[config.mk]
export PLATFORM = asap7
export DESIGN_NAME = mem_scan_ctrl
export DESIGN_NICKNAME = d
export VERILOG_FILES = /design/src/rtl/mem_scan_ctrl.sv
export SDC_FILE = /design/constraint.sdc
export NUM_CORES = 1
export LEC_CHECK = 0
export BUFFER_PORTS_ARGS = -buffer_cell BUFx2_ASAP7_75t_R
export CORE_AREA = 1 1 6.4 8.7
export CORNER = TC
export CTS_CLUSTER_SIZE = 24
export DETAILED_ROUTE_END_ITERATION = 12
export DIE_AREA = 0 0 7.4 9.7
export GPL_TIMING_DRIVEN = 1
export PLACE_DENSITY_LB_ADDON = 0.2
export SLEW_MARGIN = 40
export SYNTH_ARGS = -nofsm -noshare
export SYNTH_HDL_FRONTEND = slang
export SYNTH_SLANG_ARGS = --single-unit
[constraint.sdc]
# times in ps, capacitances in fF
create_clock -name clk -period 335 [get_ports clk]
set_input_delay 33.5 -clock clk [delete_from_list [all_inputs] [get_ports clk]]
set_output_delay 33.5 -clock clk [all_outputs]
set_load 5 [all_outputs]
[src/rtl/mem_scan_ctrl.sv]
// Sequencing initiator for a DEPTH x WIDTH word memory: streams a full load in over
// a valid/ready handshake, or scans every word and reports the greatest value and its address.
module mem_scan_ctrl #(
  parameter int unsigned DEPTH  = 16,
  parameter int unsigned WIDTH  = 4,
  parameter int unsigned ADDR_W = 4
) (
  input  logic              clk,
  input  logic              rst_n,
  input  logic              start_load_i,
  input  logic              start_scan_i,
  input  logic [WIDTH-1:0]  din_i,
  input  logic              din_valid_i,
  output logic              din_ready_o,
  output logic [ADDR_W-1:0] mem_adrs_o,
  output logic [WIDTH-1:0]  mem_wdata_o,
  output logic              mem_rw_o,
  input  logic [WIDTH-1:0]  mem_rdata_i,
  output logic              busy_o,
  output logic              done_o,
  output logic [WIDTH-1:0]  max_val_o,
  output logic [ADDR_W-1:0] max_adrs_o
);

  localparam logic [ADDR_W-1:0] LastAdrs = ADDR_W'(DEPTH - 1);

  typedef enum logic [1:0] {StIdle, StLoad, StScan, StDone} state_e;

  state_e              state_q, state_d;
  logic [ADDR_W-1:0]   cnt_q, cnt_d;
  logic [WIDTH-1:0]    run_max_q, run_max_d;
  logic [ADDR_W-1:0]   run_adrs_q, run_adrs_d;
  logic [WIDTH-1:0]    max_val_q, max_val_d;
  logic [ADDR_W-1:0]   max_adrs_q, max_adrs_d;

  // Running result including the word read this cycle; >= lets later addresses win ties.
  logic                take_word;
  logic [WIDTH-1:0]    scan_max;
  logic [ADDR_W-1:0]   scan_adrs;

  always_comb begin
    take_word = (mem_rdata_i >= run_max_q);
    scan_max  = take_word ? mem_rdata_i : run_max_q;
    scan_adrs = take_word ? cnt_q : run_adrs_q;
  end

  always_comb begin
    state_d     = state_q;
    cnt_d       = cnt_q;
    run_max_d   = run_max_q;
    run_adrs_d  = run_adrs_q;
    max_val_d   = max_val_q;
    max_adrs_d  = max_adrs_q;
    din_ready_o = 1'b0;
    mem_adrs_o  = '0;
    mem_wdata_o = '0;
    mem_rw_o    = 1'b1;

    unique case (state_q)
      StIdle: begin
        if (start_scan_i) begin
          state_d    = StScan;
          cnt_d      = '0;
          run_max_d  = '0;
          run_adrs_d = '0;
        end else if (start_load_i) begin
          state_d = StLoad;
          cnt_d   = '0;
        end
      end
      StLoad: begin
        din_ready_o = 1'b1;
        mem_adrs_o  = cnt_q;
        // Write strobe follows din_valid combinationally so stall cycles never write.
        mem_rw_o    = ~din_valid_i;
        if (din_valid_i) begin
          mem_wdata_o = din_i;
          cnt_d       = cnt_q + ADDR_W'(1);
          if (cnt_q == LastAdrs) state_d = StDone;
        end
      end
      StScan: begin
        mem_adrs_o = cnt_q;
        cnt_d      = cnt_q + ADDR_W'(1);
        run_max_d  = scan_max;
        run_adrs_d = scan_adrs;
        if (cnt_q == LastAdrs) begin
          state_d    = StDone;
          max_val_d  = scan_max;
          max_adrs_d = scan_adrs;
        end
      end
      StDone: begin
        state_d = StIdle;
      end
      default: begin
        state_d = StIdle;
      end
    endcase
  end

  always_ff @(posedge clk or negedge rst_n) begin
    if (!rst_n) begin
      state_q    <= StIdle;
      cnt_q      <= '0;
      run_max_q  <= '0;
      run_adrs_q <= '0;
      max_val_q  <= '0;
      max_adrs_q <= '0;
    end else begin
      state_q    <= state_d;
      cnt_q      <= cnt_d;
      run_max_q  <= run_max_d;
      run_adrs_q <= run_adrs_d;
      max_val_q  <= max_val_d;
      max_adrs_q <= max_adrs_d;
    end
  end

  assign busy_o     = (state_q != StIdle);
  assign done_o     = (state_q == StDone);
  assign max_val_o  = max_val_q;
  assign max_adrs_o = max_adrs_q;

endmodule

==> impl_summary.txt, run 1 <==
----------------------------------------------------
[Clocking]
  CTS max path bufs ... 2
  CTS sink cnt ... 22
  Clock transition at the registers of the reported paths ... 38 ps
  Cells resized by post-CTS repair ... 0
  Clock latency on the worst-skew pair ... 48 ps
  Clock tree from TritonCTS ... done
  CTS H-Tree Depth ... 1
  Master cell of the clock root buffer ... BUFx2
  Number of buffers created by CTS ... 3

[Synth]
  Cell taking the most area after synthesis ... DFFASRHQNx1
  Number of register bits inferred by synthesis ... 22
  Fraction of the mapped netlist area in compound gates ... 24.03%
  Sequential-to-total area share from yosys stat ... 43.63%
  Post-synthesis share of cell area spent on and, or, nand and nor gates ... 21.59%
  Gate count of the mapped netlist ... 141
  Synthesis warning total ... 1
  Average cell area after synthesis ... 0.1356 sq um
  Adder and majority gate portion of the synthesized area ... 1.373%
  Area contributors post-synth ... DFFASRHQNx1, INVx1, NOR2x1
  Synthesized area ... 19.11 sq um
  Area share of xor/xnor cells in the synthesized design ... 0%
  Share of the synthesized area in the top cell type ... 43.63%
  Combinational family with the most area after synthesis ... compound AO/OA/AOI/OAI gates
  Yosys cell types ... 25

[Timing]
  Setup Skew ... 5.335 ps
  RSZ-0062 raised after global routing ... no
  Final number of setup-violating endpoints ... 0
  Hold_ws ... 6.953 ps
  Final cycle utilization of the critical path ... 90.97%
  Maximum clock frequency ... 3281 MHz
  Tightest Pin Transition ... 94.54 ps
  Max-slew headroom ... 70.46%
  Sum of negative setup slack ... 0 ps
  Final count of hold timing violations ... 0
  Final critical path time including I/O delays and setup ... 304.7 ps
  Final count of pins violating max slew ... 0

[Detailed routing]
  Initial DRC count ... 51
  DR vias ... 1462
  Post-DRT Antenna Nets ... 0
  Total Routed Length ... 390 um
  Post-DR vias/cell ... 5.711
  M3 routed WL ... 224 um
  DRC Markers ... 0
  Sum of M4 wire segment lengths after detailed routing ... 34 um
  Sum of routed wire segments on M2 ... 120 um
  DR WL/cell ... 1.523 um
  First drt pass iteration count ... 3

[Setup path]
  Critical path peak fanout ... 11
  Max stage delay on crit path ... 67 ps
  Setup crit end kind ... output pin
  Setup CP Type ... reg2out
  Crit path cell chain ... INVx1, AND2x2, NOR2x1, NOR2x1, BUFx2
  Req. time, crit path ... 302 ps
  CP dominant cell by count ... NOR2x1
  Arrival time of the worst setup path ... 271 ps
  Cell with the largest stage delay on the worst path ... DFFASRHQNx1
  Nature of the critical path startpoint ... flip-flop

[Cells and area]
  Utilization after layout ... 60.43%
  # diodes ... 0
  Top library cells by usage in the layout, fill and taps aside ... BUFx2, INVx1, DFFASRHQNx1, TIEHIx1, NOR2x1
  Net total in the final layout ... 214
  Area growth from synthesis to layout ... 27.77%
  Share of post-route cells with drive strength above 1 ... 39.50%
  Most frequent standard cell in the layout excluding fill and tap cells ... BUFx2
  Fillers ... 256

[GRT]
  First-pass GRT wire length ... 641 um
  Overall global routing resource usage ... 6.954%
  Vias in the first global route ... 1472
  Largest net degree at the start of global routing ... 23
  Gr ovfl total ... 0

[Power and ir drop]
  Worst voltage drop across the vdd grid ... 0.005276 V
  Lkg Pwr ... 18.09 nW
  Power density over the cells ... 14490 nW/um^2

[Placement]
  Routability congestion estimate from global placement ... 0.5228
  Count of input and output buffers ... 32
  Post-detail-place hpwl ... 327.5 um

[Worst hold path]
  Path category of the worst min-delay check ... in2async

[Floorplanning]
  Die footprint ... 71.78 sq um
  Core ar. ... 40.42 sq um
  Number of placed I/O pins ... 33
  Starting density of the core ... 47.29%
  X dimension of the die ... 7.400 um
  Die span in y ... 9.700 um
  Rows ... 28

[Job]
  Max-cap violations ... 0

[Outcome]
  Result of the run ... finished, final reports clean

----------------------------------------------------
==> stage by stage <==
stage	std cells	setup WS (ps)	area [sq um]	power (mW)
after floorplan	162	74.87	20.03	0.2756
after global routing	256	21.56	24.42	0.3656
after global placement	249	62.35	23.78	0.3051
final	256	30.26	24.42	0.3540
after CTS	256	32.97	24.42	0.3548
after detailed placement	249	55.40	23.78	0.3079
==> state kept, by name, summed over array words and instances, names as in the netlist <==
name,flops
cnt_q,4
state_q,2
run_max_q,4
run_adrs_q,4
max_adrs_o,4
max_val_o,4
==> worst max-delay path: cells and delay by family, from the launching register on <==
kind / cells / cell delay (ps)
flip-flops: 1 / 67
AND/OR/NAND/NOR: 3 / 95
buffers and inverters: 2 / 57
==> final timing paths <==
path | slack, ps | from | cells after the start | endpoint
worst max register to register | 52 | cnt_q[2] | 5 | max_val_o[1]
worst min register to register | 56 | max_adrs_o[0] | 1 | max_adrs_o[0]
max in group asynchronous | 301 | rst_n | 2 | cnt_q[2]
worst min-delay path | 7 | rst_n | 2 | max_adrs_o[3]
worst max-delay path | 30 | state_q[1] | 5 | mem_adrs_o[2]
min in group clk | 9 | mem_rdata_i[3] | 2 | run_max_q[3]
==> layer usage <==
metal / up-vias / share of wire (%) / track usage (%)
M1: 579 / - / -
M2: 796 / 31 / 12.50
M3: 74 / 57 / 16.13
M4: 13 / 8.7 / 2.129
M5: 0 / 2.8 / 2.413
M6: 0 / 0 / 0
M7: - / 0 / 0
==> cell usage after synthesis <==
cell type	n
AND3x1	5
NAND2x1	3
BUFx2	3
TIEHIx1	1
DFFASRHQNx1	22
BUFx6f	3
NOR2x1	11
OR2x2	5
OR3x1	9
NAND3x1	1
OA211x2	3
AO21x1	8
AOI22x1	3
AND2x2	10
AO32x1	2
OA21x2	7
OAI21x1	4
MAJx2	2
AO33x2	6
AOI21x1	2
INVx1	25
OAI22x1	1
AO221x1	1
OA22x2	2
OR4x1	2
==> power by group <==
group	switching [mW]	internal, mW	total (mW)
sequential	0.0159	0.0867	0.103
combinational	0.124	0.0855	0.209
clock	0.0227	0.0193	0.0420
total	0.163	0.191	0.354
==> cells by family (layout without fill, tap and decap cells) <==
| logic type | after synthesis | count (layout) |
|---|---|---|
| adder cells (fa/ha/maj) | 2 | 2 |
| flip-flops | 22 | 22 |
| AND/OR/NAND/NOR | 46 | 46 |
| AO/OA/AOI/OAI | 39 | 39 |
| other | 1 | 22 |
| buffers and inverters | 31 | 69 |
==> layout make-up <==
type | instances | area [sq um] | area share, %
multi-input combinational | 87 | 8.981 | 36.78
sequential | 22 | 8.340 | 34.15
timing repair buffer | 40 | 3.018 | 12.36
tap | 56 | 1.633 | 6.687
inverter | 25 | 1.094 | 4.478
tie | 22 | 0.9623 | 3.940
clock buffer | 4 | 0.3937 | 1.612
==> timing repair <==
action | 4_1_cts | 5_1_grt
setup buffers | 2 | 0
endpoints found under the hold margin | 22 | 0
setup endpoints to repair | 1 | 0
hold buffers | 1 | 0
Power figures use the tool's default switching activity.
==> run 2: changes to the inputs <==
SKIP_CTS_REPAIR_TIMING = 1   (was unset)
clock period = 290 ps   (was 335 ps; I/O delays follow)
==> impl_summary.txt, run 2 (synthesis gave the netlist of run 1 again) <==
----------------------------------------------------
[Cells and area]
  Fillers ... 238 (-7.0%)
  Utilization after layout ... 60.32% (-0.11 points)
  Number of standard cells in the layout, taps in and fillers out ... 255 (-0.39%)
  Most frequent standard cell in the layout excluding fill and tap cells ... BUFx2
  Area growth from synthesis to layout ... 27.54%
  Share of post-route cells with drive strength above 1 ... 40.20% (+0.70 points)
  Net total in the final layout ... 214 (unchanged)
  # diodes ... 0 (unchanged)
  Top library cells by usage in the layout, fill and taps aside ... BUFx2, INVx1, DFFASRHQNx1, TIEHIx1, NOR2x1
  Final design instance area without fill ... 24.38 sq um (-0.18%)

[Placement]
  Count of input and output buffers ... 32 (unchanged)
  DP Cell Count ... 251 (+0.80%)
  Routability congestion estimate from global placement ... 0.5151 (-1.5%)
  DP Worst Slack ... 33.32 ps (-22.08 ps)
  Post-Place Cell Area ... 23.95 sq um (+0.74%)
  Post-detail-place hpwl ... 321.9 um (-1.7%)

[Clocking]
  Clock transition at the registers of the reported paths ... 35 ps (-2 ps)
  Master cell of the clock root buffer ... BUFx2
  Clock tree from TritonCTS ... done
  Clock latency on the worst-skew pair ... 47 ps (about the same)
  CTS H-Tree Depth ... 1 (unchanged)
  CTS sink cnt ... 22 (unchanged)
  Number of buffers created by CTS ... 3 (unchanged)
  CTS max path bufs ... 2 (unchanged)

[Setup path]
  Worst flop-to-flop path endpoint ... max_val_o[1]
  Reg-to-reg critical path startpoint ... cnt_q[3]
  Arrival time of the worst setup path ... 249 ps (-23 ps)
  Slack of the worst reg-to-reg path ... 28 ps (-24 ps)
  Setup CP Type ... reg2out
  Cell with the largest stage delay on the worst path ... DFFASRHQNx1
  Number of cells on the worst reg-to-reg path ... 5 (unchanged)
  Crit path cell chain ... INVx1, AND3x2, AND2x2, BUFx2
  Req. time, crit path ... 261 ps (-40 ps)
  Nature of the critical path startpoint ... flip-flop
  Critical path peak fanout ... 7 (-4)
  Max stage delay on crit path ... 68 ps (about the same)
  Setup crit end kind ... output pin

[Timing]
  Worst-case setup margin in the final layout ... 12.33 ps (-17.93 ps)
  Final number of setup-violating endpoints ... 0 (unchanged)
  Setup Skew ... 4.381 ps (-0.9542 ps)
  Maximum clock frequency ... 3601 MHz
  Final count of hold timing violations ... 0 (unchanged)
  Final count of pins violating max slew ... 0 (unchanged)
  RSZ-0062 raised after global routing ... no
  Final critical path time including I/O delays and setup ... 277.7 ps
  Max-slew headroom ... 69.84% (-0.62 points)
  Final cycle utilization of the critical path ... 95.75%
  Tightest Pin Transition ... 96.51 ps (+1.969 ps)

[Floorplanning]
  Rows ... 28 (unchanged)
  Core ar. ... 40.42 sq um (unchanged)
  Die footprint ... 71.78 sq um (unchanged)
  X dimension of the die ... 7.400 um (unchanged)
  Number of placed I/O pins ... 33 (unchanged)
  Die span in y ... 9.700 um (unchanged)
  Starting density of the core ... 47.29% (unchanged)

[Power and ir drop]
  Portion of total power attributed to the clock network ... 9.1% (-2.8 points)
  Power density over the cells ... 16400 nW/um^2 (+13%)
  Worst voltage drop across the vdd grid ... 0.005858 V (+11%)
  Lkg Pwr ... 18.08 nW (about the same)
  Relative contribution of sequential cells to total power ... 28.8% (-0.2 points)
  Total power ... 0.3997 mW (+13%)
  Net load switching power ... 0.1879 mW (+16%)
  Internal Power ... 0.2118 mW (+11%)
  Switching share of power ... 47.00% (+1.1 points)
  Combinational fraction of design power ... 62.2% (+3.0 points)

[GRT]
  Vias in the first global route ... 1455 (-1.2%)
  Gr ovfl total ... 0 (unchanged)
  First-pass GRT wire length ... 654 um (+2.0%)
  Largest net degree at the start of global routing ... 23 (unchanged)
  Overall global routing resource usage ... 7.123% (+0.17 points)

[Detailed routing]
  DR vias ... 1479 (+1.2%)
  Post-DRT Antenna Nets ... 0 (unchanged)
  DRC Markers ... 0 (unchanged)
  Total Routed Length ... 392 um (+0.51%)
  Post-DR vias/cell ... 5.800 (+1.6%)
  First drt pass iteration count ... 3 (unchanged)
  Initial DRC count ... 39 (-24%)
  DR WL/cell ... 1.537 um (+0.91%)

[Outcome]
  Result of the run ... finished, final reports clean

[Job]
  Max-cap violations ... 0 (unchanged)

[Worst hold path]
  Path category of the worst min-delay check ... in2async

----------------------------------------------------
run 2: how the worst max path moves through the flow:
| stage | slack [ps] | endpoint | startpoint | depth (start not counted) |
|---|---|---|---|---|
| floorplan | 30 | max_val_o[1] | cnt_q[3] | 5 |
| detailed placement | 33 | max_val_o[1] | cnt_q[3] | 5 |
| CTS | -9 | mem_adrs_o[2] | state_q[0] | 5 |
| finish | 12 | mem_wdata_o[0] | state_q[0] | 4 |
| global route | 4 | mem_wdata_o[0] | state_q[0] | 4 |
| global placement | 40 | max_val_o[0] | cnt_q[1] | 5 |
run 2: per-stage QoR:
stage / setup TNS [ps] / hold slack, ps
after global routing: 0 / 5.008
after detailed placement: 0 / 47.53
after floorplan: 0 / 7.837
after CTS: -30.74 / -11.02
after global placement: 0 / 46.54
final: 0 / 3.719
run 2: final cells by class:
| class | instances | area (sq um) | area share [%] |
|---|---|---|---|
| Sequential cell | 22 | 8.340 | 34.21 |
| Timing Repair Buffer | 40 | 3.018 | 12.38 |
| Tie cell | 22 | 0.9623 | 3.947 |
| Clock buffer | 3 | 0.2187 | 0.8971 |
| Multi-Input combinational cell | 87 | 9.113 | 37.38 |
| Inverter | 25 | 1.094 | 4.486 |
| Tap cell | 56 | 1.633 | 6.699 |
run 2: power by group through the flow:
stage | clock (mW) | combinational, mW | sequential (mW)
CTS | 0.0367 | 0.244 | 0.115
finish | 0.0363 | 0.248 | 0.115
detailed placement | 0 | 0.243 | 0.118
global route | 0.0382 | 0.260 | 0.117
global placement | 0 | 0.241 | 0.118
floorplan | 0 | 0.200 | 0.118
run 2: critical path: cells and delay by family, from the launching register on:
| kind | cells | cell delay [ps] |
|---|---|---|
| simple gates | 2 | 74 |
| flops | 1 | 68 |
| buf+inv | 2 | 58 |
run 2: layer usage:
layer,routed length (um),part of all wire (%),global-route usage (%),up-vias
M6,0,0,0,0
M7,0,0,0,-
M2,121,31,13.77,815
M1,-,-,-,578
M5,12,3.1,2.694,0
M4,36,9.2,2.251,13
M3,221,56,15.59,73
==> run 3: changes to the inputs <==
RECOVER_POWER = 100   (was unset)
SLEW_MARGIN = 20   (was 40)
==> impl_summary.txt, run 3 (synthesis gave the netlist of run 1 again) <==
----------------------------------------------------
[Outcome]
  Result of the run ... finished, final reports clean

[Cells and area]
  Net total in the final layout ... 214 (unchanged)
  # diodes ... 0 (unchanged)
  Utilization after layout ... 60.25% (-0.072 points)
  Most frequent standard cell in the layout excluding fill and tap cells ... BUFx2
  Top library cells by usage in the layout, fill and taps aside ... BUFx2, INVx1, DFFASRHQNx1, TIEHIx1, NOR2x1
  Share of post-route cells with drive strength above 1 ... 40.20% (unchanged)
  Area growth from synthesis to layout ... 27.39%
  Fillers ... 236 (-0.84%)

[GRT]
  M4 Resource Use GR ... 2.251% (unchanged)
  Overall global routing resource usage ... 7.123% (unchanged)
  Vias in the first global route ... 1455 (unchanged)
  Largest net degree at the start of global routing ... 23 (unchanged)
  Grt peak-use layer ... M3
  M3 track utilization from global routing ... 15.59% (unchanged)
  Gr ovfl total ... 0 (unchanged)
  First-pass GRT wire length ... 654 um (unchanged)
  Fraction of M2 tracks used by global routing ... 13.77% (unchanged)

[Clocking]
  Master cell of the clock root buffer ... BUFx2
  CTS max path bufs ... 2 (unchanged)
  Clock latency on the worst-skew pair ... 47 ps (about the same)
  CTS sink cnt ... 22 (unchanged)
  Number of buffers created by CTS ... 3 (unchanged)
  CTS H-Tree Depth ... 1 (unchanged)
  Clock transition at the registers of the reported paths ... 35 ps (about the same)
  Clock tree from TritonCTS ... done

[Timing]
  Setup Skew ... 4.380 ps (-0.0003200 ps)
  Final count of hold timing violations ... 0 (unchanged)
  Final critical path time including I/O delays and setup ... 277.7 ps (+0.0006000 ps)
  Worst-case setup margin in the final layout ... 12.33 ps (-0.0006000 ps)
  Final number of setup-violating endpoints ... 0 (unchanged)
  Sum of negative setup slack ... 0 ps (unchanged)
  Hold_ws ... 3.712 ps (-0.007130 ps)
  Final count of pins violating max slew ... 0 (unchanged)
  Max-slew headroom ... 69.85% (about the same)
  Maximum clock frequency ... 3601 MHz (about the same)
  RSZ-0062 raised after global routing ... no
  Tightest Pin Transition ... 96.49 ps (-0.01920 ps)
  Final cycle utilization of the critical path ... 95.75% (about the same)

[Power and ir drop]
  Worst voltage drop across the vdd grid ... 0.005857 V (about the same)
  Lkg Pwr ... 17.97 nW (-0.60%)
  Power density over the cells ... 16380 nW/um^2 (about the same)
  Total power ... 0.3989 mW (-0.20%)

[Setup path]
  Req. time, crit path ... 261 ps (about the same)
  Slack of the worst reg-to-reg path ... 28 ps (about the same)
  Setup CP Type ... reg2out
  Reg-to-reg critical path startpoint ... cnt_q[3]
  Arrival time of the worst setup path ... 249 ps (about the same)
  Number of cells on the worst reg-to-reg path ... 5 (unchanged)
  Nature of the critical path startpoint ... flip-flop
  Setup crit end kind ... output pin
  Worst flop-to-flop path endpoint ... max_val_o[1]
  Critical path peak fanout ... 7 (unchanged)

[Worst hold path]
  Path category of the worst min-delay check ... in2async

[Floorplanning]
  Core ar. ... 40.42 sq um (unchanged)
  Number of placed I/O pins ... 33 (unchanged)
  Die footprint ... 71.78 sq um (unchanged)
  Starting density of the core ... 47.29% (unchanged)
  X dimension of the die ... 7.400 um (unchanged)
  Rows ... 28 (unchanged)
  Die span in y ... 9.700 um (unchanged)

[Detailed routing]
  First drt pass iteration count ... 3 (unchanged)
  DR WL/cell ... 1.537 um (unchanged)
  Post-DR vias/cell ... 5.808 (+0.14%)
  Initial DRC count ... 38 (-2.6%)
  DRC Markers ... 0 (unchanged)
  Total Routed Length ... 392 um (unchanged)
  Post-DRT Antenna Nets ... 0 (unchanged)
  DR vias ... 1481 (+0.14%)

[Placement]
  Routability congestion estimate from global placement ... 0.5151 (unchanged)
  Count of input and output buffers ... 32 (unchanged)
  DP Worst Slack ... 33.32 ps (unchanged)
  Post-detail-place hpwl ... 321.9 um (unchanged)

[Job]
  Max-cap violations ... 0 (unchanged)

----------------------------------------------------
==> run 3: worst max path at each step <==
stage,depth (start not counted),from,to,slack (ps)
3_5_place_dp,5,cnt_q[3],max_val_o[1],33
6_report,4,state_q[0],mem_wdata_o[0],12
2_1_floorplan,5,cnt_q[3],max_val_o[1],30
5_1_grt,4,state_q[0],mem_wdata_o[0],4
3_3_place_gp,5,cnt_q[1],max_val_o[0],40
4_1_cts,5,state_q[0],mem_adrs_o[2],-9
==> run 3: power by group <==
group          internal, mW  switching (mW)
Sequential            0.100          0.0148
Clock                0.0109          0.0254
Combinational         0.100           0.148
Total                 0.211           0.188
==> run 3: critical path, cell delays in order, from the launching register on <==
cell and delay [ps]:
DFFASRHQNx1 68, INVx1 31, AND3x2 48, AND2x2 25, BUFx2 27
==> run 3: per-stage QoR <==
step	cell area (sq um)	cells
6_report	24.35	255
5_1_grt	24.35	255
4_1_cts	24.17	254
3_5_place_dp	23.95	251
3_3_place_gp	23.95	251
2_1_floorplan	20.03	162
==> run 3: area by class of cell <==
cell class                 instances  area, sq um  area share (%)
tap                               56        1.633           6.707
clock buffer                       3       0.2187          0.8982
inverter                          25        1.094           4.491
multi-input combinational         87        9.113           37.43
sequential                        22        8.340           34.25
tie                               22       0.9623           3.952
timing repair buffer              40        2.989           12.28
==> run 3: layer usage <==
layer	routed length, um	vias to the layer above
M5	12	0
M7	0	-
M4	36	13
M6	0	0
M2	121	817
M3	221	73
M1	-	578
